`src/rtl/image_loader.sv`:
```
// rtl/image_loader.sv - packs R,G,B byte stream into 18-bit pixels and writes them sequentially to the frame buffer
// Optional idle-timeout resynchronisation: define IMAGE_LOADER_TIMEOUT_EN.
module image_loader #(
    parameter int IMG_WIDTH      = 160,
    parameter int IMG_HEIGHT     = 120,
    parameter int ADDR_W         = 15,
    parameter int TIMEOUT_CYCLES = 1000000
) (
    input  logic              clk,
    input  logic              reset,
    input  logic              clear,
    input  logic [7:0]        rx_data,
    input  logic              rx_valid,
    output logic              wr_en,
    output logic [ADDR_W-1:0] wr_addr,
    output logic [17:0]       wr_data,
    output logic              loading,
    output logic              frame_done
);

    localparam logic [1:0] CH_R = 2'd0;
    localparam logic [1:0] CH_G = 2'd1;
    localparam logic [1:0] CH_B = 2'd2;

    localparam int               NUM_PIX   = IMG_WIDTH * IMG_HEIGHT;
    localparam logic [ADDR_W-1:0] LAST_ADDR = ADDR_W'(NUM_PIX - 1);

    logic [1:0]        channel;
    logic [ADDR_W-1:0] pix_cnt;
    logic [5:0]        red_hold;
    logic [5:0]        green_hold;
    logic              restart;

    // Only the top six bits of each sample reach the pixel.
    logic unused_lsbs;
    assign unused_lsbs = ^rx_data[1:0];

`ifdef IMAGE_LOADER_TIMEOUT_EN
    logic [31:0] idle_cnt;
    logic        idle_counting;
    logic        timeout;

    assign idle_counting = !rx_valid && (loading || channel != CH_R);
    // Fire on the edge that ends the final idle cycle so a byte arriving
    // right after the limit already lands as a fresh R sample.
    assign timeout       = idle_counting && (idle_cnt == 32'(TIMEOUT_CYCLES - 1));
    assign restart       = clear || timeout;

    always_ff @(posedge clk or posedge reset) begin
        if (reset) begin
            idle_cnt <= '0;
        end else if (rx_valid || restart) begin
            idle_cnt <= '0;
        end else if (idle_counting) begin
            idle_cnt <= idle_cnt + 32'd1;
        end
    end
`else
    localparam int timeout_unused = TIMEOUT_CYCLES;
    assign restart = clear;
`endif

    always_ff @(posedge clk or posedge reset) begin
        if (reset) begin
            channel    <= CH_R;
            pix_cnt    <= '0;
            red_hold   <= '0;
            green_hold <= '0;
            wr_en      <= 1'b0;
            wr_addr    <= '0;
            wr_data    <= '0;
            loading    <= 1'b0;
            frame_done <= 1'b0;
        end else begin
            wr_en      <= 1'b0;
            frame_done <= 1'b0;
            if (restart) begin
                // A byte coinciding with a restart is discarded on purpose.
                channel <= CH_R;
                pix_cnt <= '0;
                loading <= 1'b0;
            end else if (rx_valid) begin
                case (channel)
                    CH_R: begin
                        red_hold <= rx_data[7:2];
                        channel  <= CH_G;
                        loading  <= 1'b1;
                    end
                    CH_G: begin
                        green_hold <= rx_data[7:2];
                        channel    <= CH_B;
                    end
                    CH_B: begin
                        channel <= CH_R;
                        wr_en   <= 1'b1;
                        wr_addr <= pix_cnt;
                        wr_data <= {red_hold, green_hold, rx_data[7:2]};
                        if (pix_cnt == LAST_ADDR) begin
                            pix_cnt    <= '0;
                            frame_done <= 1'b1;
                            loading    <= 1'b0;
                        end else begin
                            pix_cnt <= pix_cnt + 1'b1;
                        end
                    end
                    default: channel <= CH_R;
                endcase
            end
        end
    end

endmodule

```
`config.mk`:
```
export PLATFORM = asap7
export DESIGN_NAME = image_loader
export DESIGN_NICKNAME = d
export VERILOG_FILES = /design/src/rtl/image_loader.sv
export SDC_FILE = /design/constraint.sdc
export NUM_CORES = 1
export LEC_CHECK = 0
export BUFFER_PORTS_ARGS = -buffer_cell BUFx2_ASAP7_75t_R
export CAP_MARGIN = 25
export CORE_ASPECT_RATIO = 1.25
export CORE_MARGIN = 3
export CORE_UTILIZATION = 58
export CORNER = TC
export CTS_CLUSTER_DIAMETER = 5
export DETAILED_ROUTE_END_ITERATION = 16
export PLACE_DENSITY_LB_ADDON = 0.15
export SYNTH_ARGS = -nofsm -noshare
export SYNTH_HDL_FRONTEND = slang
export SYNTH_SLANG_ARGS = --single-unit
```
`constraint.sdc`:
```
# times in ps, capacitances in fF
create_clock -name clk -period 340 [get_ports clk]
set_input_delay 17 -clock clk [delete_from_list [all_inputs] [get_ports clk]]
set_output_delay 17 -clock clk [all_outputs]
set_load 3 [all_outputs]
```
==> metrics.md, run 1 <==
| Metric | Value |
|---|---|
| Outcome | finished clean |
| Placed inst area | 52.65 µm² |
| Fmax | 3505 MHz |
| CTS Root Cell | BUFx2 |
| Final instance area | 55.67 µm² |
| Worst Hold Class | in2reg |
| CTS resizes | 0 |
| Row cnt | 35 |
| WL/cell | 1.664 µm |
| Max Cap Viol | 0 |
| Sequential area share after synthesis | 54.85% |
| # IOs | 48 |
| Worst Path Max Fanout | 8 |
| Final Hold Violating Endpoints | 0 |
| Residual DRC count | 0 |
| Clk buf depth | 2 |
| Pin count of the biggest net entering global routing | 34 |
| CP arrival | 342 ps |
| Post-synth cell types | 30 |
| Pin slew with the least headroom to its limit | 149.2 ps |
| Final period util | 83.92% |
| CTS Buf Count | 9 |
| Top_reg_cell synth | DFFASRHQNx1 |
| GRT Util Overall | 4.799% |
| GRT overflow | 0 |
| Post-Place Cells | 465 |
| Mapped Area | 44.92 µm² |
| Final setup fails | 0 |
| Async set-or-reset flop fraction in the synthesized netlist | 100.0% |
| Unrepaired setup endpoints after global routing | no |
| Clk pin slew, worst setup/hold paths | 31 ps |
| CTS tree | built |
| Final wirelength | 832 µm |
| Die extent in y | 15.84 µm |
| Clock sinks | 65 |
| H-tree level count | 3 |
| Final Max Tran Viols | 0 |
| Final HPWL DP | 611.6 µm |
| Gate count after technology mapping | 293 |
| Leading cell type in the layout, fill and taps excluded | BUFx2 |
| Syn-to-layout area delta | 23.92% |
| First-pass GRT wire length | 1357 µm |
| Nets | 438 |
| Worst setup EP type | flop |
| Drt pass-1 iters | 2 |
| Flops & latches, synth | 65 |
| PwrDens | 11360 nW/µm² |
| Final antenna-violating net count | 0 |
| Initial Util | 60.71% |
| Post-layout util | 75.23% |
| Finished Layout Cells | 500 |
| Die ar. | 219.7 µm² |
| Kind of critical path | reg2reg |
| Initial DRC Count | 106 |
| Worst-Skew Late Latency | 62 ps |
| Setup TNS | 0 ps |
| Element type at the critical path start | flop |
| N_diodes | 0 |
| Number of global-route vias before repair | 2778 |
| Worst relative slew slack | 53.38% |
| IO buf count | 45 |
| Yosys warnings | 1 |
| Via count | 2972 |
| Core area | 73.99 µm² |
| Layout cell share with drive strength beyond 1 | 37.91% |
| Critical path required time | 397 ps |
| Synth Area per Inst | 0.1533 µm² |
| Worst vdd ir | 0.002573 V |
| Leading cell types in the layout, fill and taps excluded | BUFx2, DFFASRHQNx1, TIEHIx1 |
| Setup Skew | 5.126 ps |
| Lkg Pwr | 36.87 nW |
| Gpl congestion | 0.5221 |
| Final period demand of the worst path | 285.3 ps |
| Design Power | 0.6323 mW |
| Number of vias per cell | 5.944 |
| Die width | 13.87 µm |
==> worst paths after layout <==
path | from | endpoint | slack, ps | cells after the start
hold reg to reg | wr_addr[1] | wr_addr[1] | 56 | 1
max in group asynchronous | reset | frame_done | 220 | 5
min in group asynchronous | reset | wr_data[2] | 11 | 4
setup reg to reg | pix_cnt[3] | pix_cnt[11] | 55 | 4
setup / recovery | pix_cnt[3] | pix_cnt[11] | 55 | 4
hold / removal | rx_data[4] | wr_data[2] | 7 | 4
==> repair_timing <==
item / 4_1_cts / 5_1_grt
endpoints found under the hold margin: 52 / 2
setup buffers: 0 / 0
endpoints found under the setup margin: 0 / 0
hold buffers: 18 / 2
==> registers in the layout, indices dropped and copies added (netlist names) <==
| register | flops |
|---|---|
| wr_en | 1 |
| wr_addr | 15 |
| green_hold | 6 |
| wr_data | 18 |
| loading | 1 |
| frame_done | 1 |
| channel | 2 |
| pix_cnt | 15 |
| red_hold | 6 |
==> cell families after synthesis <==
kind of cell | after synthesis | synth area share [%]
AND/OR/NAND/NOR | 83 | 17.10
buffers and inverters | 68 | 7.855
other | 1 | 0.09737
AO/OA/AOI/OAI | 74 | 19.38
XOR/XNOR | 2 | 0.7141
flip-flops | 65 | 54.85
==> layer usage <==
layer,GRT usage [%],vias to the layer above,share of wire (%),wire (µm)
M4,1.482,40,6.7,56
M5,2.051,0,4.9,41
M2,9.746,1647,36,298
M7,0,-,0,0
M6,0,0,0,0
M1,-,1151,-,-
M3,10.05,134,52,435
==> Yosys cell counts (all sizes together), types with 3 or more instances <==
cell        n  area (µm²)
AND2        7      0.6124
AND3        3      0.2624
AO21        6      0.5249
AO31        5       1.166
AOI21       4      0.4666
BUF        13       1.108
DFFASRHQN  65       24.64
INV        55       2.420
NAND2      37       3.237
NOR2        6      0.5249
OA21       45       4.593
OA211       6      0.6998
OR2         7      0.6998
OR3         7      0.6269
OR4        12       1.225
==> cell type report <==
cell class                 count  area [µm²]
inverter                      55       2.435
sequential                    65       24.64
tie                           65       2.843
multi-input combinational    159       16.71
fill                         368       18.33
clock inverter                 1     0.07290
clock buffer                  14       1.487
timing repair buffer          71       5.438
tap                           70       2.041
==> power by group <==
part	internal, mW	switching, mW
combinational	0.0942	0.110
sequential	0.255	0.0225
clock	0.0745	0.0757
total	0.424	0.208
==> per-stage QoR <==
| stage | hold slack (ps) | setup slack (ps) |
|---|---|---|
| after floorplan | 14.70 | 85.63 |
| after global routing | 0.1847 | 48.83 |
| after CTS | 0.8188 | 55.72 |
| after global placement | 39.42 | 66.49 |
| final | 6.655 | 54.68 |
| after detailed placement | 39.49 | 63.89 |
==> worst max-delay path, stage by stage (launching register included) <==
cell	delay, ps
DFFASRHQNx1	78
OR4x1	70
OR3x1	52
OR4x1	41
OA211x2	38
Power figures use the tool's default switching activity.
==> run 2, diff against run 1 <==
==> constraint.sdc (replaced) <==
# times in ps, capacitances in fF
create_clock -name clk -period 285 [get_ports clk]
set_input_delay 14.25 -clock clk [delete_from_list [all_inputs] [get_ports clk]]
set_output_delay 14.25 -clock clk [all_outputs]
set_load 3 [all_outputs]
==> metrics.md, run 2 (same netlist as run 1, synthesis figures left out) <==
| Metric | Value |
|---|---|
| Worst flop-to-flop path startpoint | pix_cnt[1] (was pix_cnt[3]) |
| IO buf count | 45 (unchanged) |
| Unrepaired setup endpoints after global routing | no (unchanged) |
| Worst hold slack | 5.775 ps (was 6.655 ps) |
| Number of global-route vias before repair | 2878 (was 2778) |
| CP arrival | 329 ps (was 342 ps) |
| Drt pass-1 iters | 4 (was 2) |
| Critical Path Start | pix_cnt[1] (was pix_cnt[3]) |
| R2R Setup Slk | 12 ps (was 55 ps) |
| CTS Root Cell | BUFx2 (unchanged) |
| Clk buf depth | 2 (unchanged) |
| Worst vdd ir | 0.003167 V (was 0.002573 V) |
| Most flops, register | wr_data (unchanged) |
| Max Cap Viol | 0 (unchanged) |
| Layout cell share with drive strength beyond 1 | 39.68% (was 37.91%) |
| Worst setup EP type | flop (unchanged) |
| Worst Hold Class | in2reg (unchanged) |
| Pin slew with the least headroom to its limit | 120.4 ps (was 149.2 ps) |
| Regs by FF count | wr_data x18, pix_cnt x15, wr_addr x15 (unchanged) |
| Die width | 13.87 µm (unchanged) |
| Outcome | finished clean (unchanged) |
| # IOs | 48 (unchanged) |
| Final setup fails | 0 (unchanged) |
| Critical path required time | 341 ps (was 397 ps) |
| Worst-Skew Late Latency | 62 ps (about the same) |
| Setup TNS | 0 ps (unchanged) |
| WL/cell | 1.771 µm (was 1.664 µm) |
| Register area | 24.64 µm² (unchanged) |
| Leading cell types in the layout, fill and taps excluded | BUFx2, DFFASRHQNx1, TIEHIx1 (unchanged) |
| Design Power | 0.7594 mW (was 0.6323 mW) |
| Via count | 3085 (was 2972) |
| Die ar. | 219.7 µm² (unchanged) |
| Final period util | 95.88% (was 83.92%) |
| First-pass GRT wire length | 1416 µm (was 1357 µm) |
| H-tree level count | 3 (unchanged) |
| Final Hold Violating Endpoints | 0 (unchanged) |
| Die extent in y | 15.84 µm (unchanged) |
| Clk pin slew, worst setup/hold paths | 32 ps (was 31 ps) |
| Post-layout util | 76.41% (was 75.23%) |
| Final Max Tran Viols | 0 (unchanged) |
| Row cnt | 35 (unchanged) |
| N_diodes | 0 (unchanged) |
| Nets | 449 (was 438) |
| Pin count of the biggest net entering global routing | 39 (was 34) |
| Largest register FFs | 18 (unchanged) |
| Clock sinks | 65 (unchanged) |
| CTS Buf Count | 9 (unchanged) |
| Final antenna-violating net count | 0 (unchanged) |
| Number of vias per cell | 6.037 (was 5.944) |
| Core area | 73.99 µm² (unchanged) |
| Lkg Pwr | 38.43 nW (was 36.87 nW) |
| Residual DRC count | 0 (unchanged) |
| Final period demand of the worst path | 273.2 ps (was 285.3 ps) |
| Multi-input logic area | 16.72 µm² (was 16.71 µm²) |
| CP Capture Point | pix_cnt[11] (unchanged) |
| Worst relative slew slack | 62.36% (was 53.38%) |
| Syn-to-layout area delta | 25.87% (was 23.92%) |
| GRT overflow | 0 (unchanged) |
| PwrDens | 13430 nW/µm² (was 11360 nW/µm²) |
| Final wirelength | 905 µm (was 832 µm) |
| Initial Util | 60.71% (unchanged) |
| Gpl congestion | 0.5236 (was 0.5221) |
| Final HPWL DP | 665.2 µm (was 611.6 µm) |
| Fmax | 3660 MHz (was 3505 MHz) |
| Setup Skew | 6.030 ps (was 5.126 ps) |
| Worst Path Max Fanout | 8 (unchanged) |
| GRT Util Overall | 5.009% (was 4.799%) |
| Initial DRC Count | 131 (was 106) |
| Kind of critical path | reg2reg (unchanged) |
| CTS tree | built (unchanged) |
| Element type at the critical path start | flop (unchanged) |
| Leading cell type in the layout, fill and taps excluded | BUFx2 (unchanged) |
| Fillers | 384 (was 368) |
| FF-to-FF End | pix_cnt[11] (unchanged) |
| R2R depth | 4 (unchanged) |
-- run 2: changes by cell type in the layout (fill, tap and decap cells not counted), sizes merged --
cell,before,now
BUF,85,96
-- run 2: cell type report --
cell class | instances | share of cell area, %
Multi-Input combinational cell | 159 | 29.58
Inverter | 55 | 4.306
Tap cell | 70 | 3.610
Clock inverter | 1 | 0.1289
Timing Repair Buffer | 82 | 11.14
Clock buffer | 14 | 2.630
Sequential cell | 65 | 43.58
Tie cell | 65 | 5.028
-- run 2: critical path, cell delays in order (launching register included) --
cell,delay [ps]
DFFASRHQNx1,76
OR4x2,66
OR3x1,46
OR4x1,40
OA211x2,38
-- run 2: per-stage QoR --
step                setup WS [ps]  area [µm²]  std cells
global placement            17.45       53.20        472
global route                5.625       56.54        511
floorplan                   30.63       47.72        357
finish                      11.75       56.54        511
CTS                         4.227       56.15        506
detailed placement          14.36       53.20        472
-- run 2: worst min-delay path by stage --
stage | start | to | slack (ps) | depth (start not counted)
after CTS | rx_data[6] | wr_data[4] | 1 | 4
final | rx_data[2] | wr_data[0] | 6 | 4
after detailed placement | clear | pix_cnt[6] | 37 | 2
after global routing | rx_data[5] | wr_data[3] | 0.3 | 4
after floorplan | clear | pix_cnt[6] | 12 | 1
after global placement | clear | pix_cnt[6] | 36 | 2
-- run 2: routing by layer --
metal	vias up	routed length, µm	track usage [%]
M7	-	0	0
M3	185	485	11.10
M1	1173	-	-
M4	38	80	1.714
M6	0	0	0
M5	0	51	1.795
M2	1689	287	9.637
-- run 2: where the power goes --
group          switching [mW]  internal (mW)
clock network          0.0923         0.0889
logic                   0.133          0.114
registers              0.0270          0.305
-- run 2: what timing repair did --
action / 4_1_cts / 5_1_grt
endpoints found under the hold margin: 47 / 4
setup endpoints to repair: 0 / 12
setup buffers: 0 / 1
hold buffers: 19 / 4
resized for setup: 0 / 1
==> run 3, diff against run 2 <==
--- a/config.mk
+++ b/config.mk
@@ -5,6 +5,7 @@
 export SDC_FILE = /design/constraint.sdc
 export NUM_CORES = 1
 export LEC_CHECK = 0
+export ABC_AREA = 1
 export BUFFER_PORTS_ARGS = -buffer_cell BUFx2_ASAP7_75t_R
 export CAP_MARGIN = 25
 export CORE_ASPECT_RATIO = 1.25
==> metrics.md, run 3 <==
| Metric | Value |
|---|---|
| Dominant cell type by area after synthesis | DFFASRHQNx1 (unchanged) |
| Drt pass-1 iters | 4 (unchanged) |
| Worst-Skew Late Latency | 62 ps (about the same) |
| Flops & latches, synth | 65 (unchanged) |
| Outcome | finished clean (unchanged) |
| Lkg Pwr | 36.96 nW (was 38.43 nW) |
| Setup Skew | 5.662 ps (was 6.030 ps) |
| M2 wire length | 297 µm (was 287 µm) |
| Worst-path cell chain | INVx2, NOR2x1, AND3x2, BUFx6f, AND2x4, AO22x2 (was OR4x2, OR3x1, OR4x1, OA211x2) |
| Clk pin slew, worst setup/hold paths | 33 ps (was 32 ps) |
| CP arrival | 303 ps (was 329 ps) |
| Max Cap Viol | 0 (unchanged) |
| Post-layout util | 73.84% (was 76.41%) |
| Crit path largest cell delay | 75 ps (was 76 ps) |
| CP max-delay cell | DFFASRHQNx1 (unchanged) |
| Number of global-route vias before repair | 2772 (was 2878) |
| Highest metal used | M5 (unchanged) |
| Gate count after technology mapping | 325 (was 293) |
| Residual DRC count | 0 (unchanged) |
| Row cnt | 36 (was 35) |
| P_int | 0.4759 mW (was 0.5069 mW) |
| Comb pwr share | 31.2% (was 32.5%) |
| Hold_buf cts | 17 (was 19) |
| Worst relative slew slack | 60.59% (was 62.36%) |
| Worst Path Max Fanout | 40 (was 8) |
| Final period demand of the worst path | 257.8 ps (was 273.2 ps) |
| H-tree level count | 3 (unchanged) |
| CTS tree | built (unchanged) |
| # IOs | 48 (unchanged) |
| Setup TNS | 0 ps (unchanged) |
| Clock share of power | 24.5% (was 23.9%) |
| IO buf count | 45 (unchanged) |
| Final setup fails | 0 (unchanged) |
| Leading cell types in the layout, fill and taps excluded | BUFx2, NOR2x1, DFFASRHQNx1, TIEHIx1, INVx1 (was BUFx2, DFFASRHQNx1, TIEHIx1) |
| Initial Util | 60.68% (was 60.71%) |
| Critical path required time | 331 ps (was 341 ps) |
| N_diodes | 0 (unchanged) |
| Via count | 2980 (was 3085) |
| Most frequent cell after synthesis | NOR2x1 (was DFFASRHQNx1) |
| Final wirelength | 876 µm (was 905 µm) |
| Unrepaired setup endpoints after global routing | no (unchanged) |
| GRT Util Overall | 4.683% (was 5.009%) |
| Sequential area share after synthesis | 51.92% (was 54.85%) |
| Final Hold Violating Endpoints | 0 (unchanged) |
| WL M3 | 461 µm (was 485 µm) |
| Clk buf depth | 2 (unchanged) |
| Initial DRC Count | 80 (was 131) |
| Top_reg_cell synth | DFFASRHQNx1 (unchanged) |
| Die extent in y | 16.11 µm (was 15.84 µm) |
| Post-synth cell types | 32 (was 30) |
| Yosys warnings | 1 (unchanged) |
| Sw Pwr | 0.2501 mW (was 0.2525 mW) |
| WL/cell | 1.644 µm (was 1.771 µm) |
| Worst vdd ir | 0.003434 V (was 0.003167 V) |
| Element type at the critical path start | flop (unchanged) |
| Number of vias per cell | 5.591 (was 6.037) |
| Net switching fraction of the power | 34.45% (was 33.25%) |
| Final antenna-violating net count | 0 (unchanged) |
| Most flops, register | wr_data (unchanged) |
| Regs by FF count | wr_data x18, pix_cnt x15, wr_addr x15 (unchanged) |
| Fmax | 3879 MHz (was 3660 MHz) |
| Top cells by area, synth | DFFASRHQNx1, NOR2x1, AO21x1 (was DFFASRHQNx1, OA21x2, NAND2x1) |
| Worst hold slack | 4.438 ps (was 5.775 ps) |
| Clock sinks | 65 (unchanged) |
| CTS Root Cell | BUFx2 (unchanged) |
| Post-CTS Setup Inserts | 0 (unchanged) |
| Async set-or-reset flop fraction in the synthesized netlist | 100.0% (unchanged) |
| Largest register FFs | 18 (unchanged) |
| Die width | 14.09 µm (was 13.87 µm) |
| Worst Hold Class | in2reg (unchanged) |
| First-pass GRT wire length | 1358 µm (was 1416 µm) |
| CTS Buf Count | 9 (unchanged) |
| Layout cell share with drive strength beyond 1 | 27.33% (was 39.68%) |
| Sequential share of power | 44.3% (was 43.7%) |
| Pin count of the biggest net entering global routing | 41 (was 39) |
| Core area | 78.21 µm² (was 73.99 µm²) |
| Die ar. | 227.0 µm² (was 219.7 µm²) |
| Worst setup EP type | flop (unchanged) |
| Kind of critical path | reg2reg (unchanged) |
| GRT overflow | 0 (unchanged) |
| Final period util | 90.45% (was 95.88%) |
| Syn-to-layout area delta | 21.69% (was 25.87%) |
| Final Max Tran Viols | 0 (unchanged) |
| PwrDens | 12570 nW/µm² (was 13430 nW/µm²) |
| Mapped Area | 47.46 µm² (was 44.92 µm²) |
| M4 wire len | 72 µm (was 80 µm) |
| Nets | 470 (was 449) |
| Top post-synthesis cells by count | NOR2x1, DFFASRHQNx1, INVx1, AO21x1, NAND2x1 (was DFFASRHQNx1, INVx1, OA21x2, NAND2x1, OR4x1) |
| Post-synth top area share | 51.92% (was 54.85%) |
| Pin slew with the least headroom to its limit | 126.1 ps (was 120.4 ps) |
| Final HPWL DP | 650.2 µm (was 665.2 µm) |
| Gpl congestion | 0.5342 (was 0.5236) |
| CTS resizes | 0 (unchanged) |
| Leading cell type in the layout, fill and taps excluded | BUFx2 (unchanged) |
| Synth Area per Inst | 0.1460 µm² (was 0.1533 µm²) |
[run 3: cells by family (layout without fill, tap and decap cells)]
| group | Yosys count | count (layout) | synth area share [%] |
|---|---|---|---|
| xor gates and xnor gates | 1 | 1 | 0.3379 |
| other | 1 | 65 | 0.09217 |
| and+or+nand+nor | 115 | 115 | 23.56 |
| DFF | 65 | 65 | 51.92 |
| AOI/OAI and AO/OA | 70 | 70 | 14.78 |
| buffers and inverters | 73 | 145 | 9.309 |
[run 3: worst paths after layout]
path | start | to | slack (ps) | cells after the start
max | channel[0] | pix_cnt[1] | 27 | 6
min | rx_data[3] | red_hold[1] | 4 | 4
max reg2reg | channel[0] | pix_cnt[1] | 27 | 6
min reg2reg | loading | loading | 56 | 1
max in group asynchronous | reset | pix_cnt[2] | 174 | 5
min in group asynchronous | reset | wr_data[12] | 5 | 4
[run 3: final cells by class]
type	instances	area (µm²)
repair buffers	71	5.438
multi-input cells	186	18.36
clock buffers	13	1.414
fillers	445	20.46
flip-flops and latches	65	24.64
clock inverters	1	0.08748
inverters	60	2.872
tie cells	65	2.843
well taps	72	2.100
[run 3: worst max-delay path, delay by kind of cell, from the launching register on]
family	cells	cell delay, ps
buffers and inverters	2	56
flip-flops	1	75
AND/OR/NAND/NOR	3	85
AO/OA/AOI/OAI	1	21
[run 3: per-layer routing]
metal  global-route usage (%)  vias up
M2                      8.914     1607
M7                          0        -
M6                          0        0
M1                          -     1195
M5                      1.859        0
M3                      10.08      133
M4                      1.854       45
[run 3: metrics by stage]
step           instances  power (mW)  cell area [µm²]  worst slack (ps)
6_report             533      0.7261            57.75             27.22
3_5_place_dp         499      0.5553            54.79             32.64
5_1_grt              533      0.7549            57.75             16.45
3_3_place_gp         499      0.5518            54.79             35.98
2_1_floorplan        389      0.4876            50.26             52.87
4_1_cts              530      0.7322            57.53             26.34
[run 3: power by group through the flow]
stage	combinational (mW)	sequential (mW)	clock, mW
3_3_place_gp	0.223	0.328	0
3_5_place_dp	0.226	0.329	0
6_report	0.226	0.322	0.178
4_1_cts	0.231	0.322	0.179
5_1_grt	0.242	0.325	0.188
2_1_floorplan	0.162	0.326	0
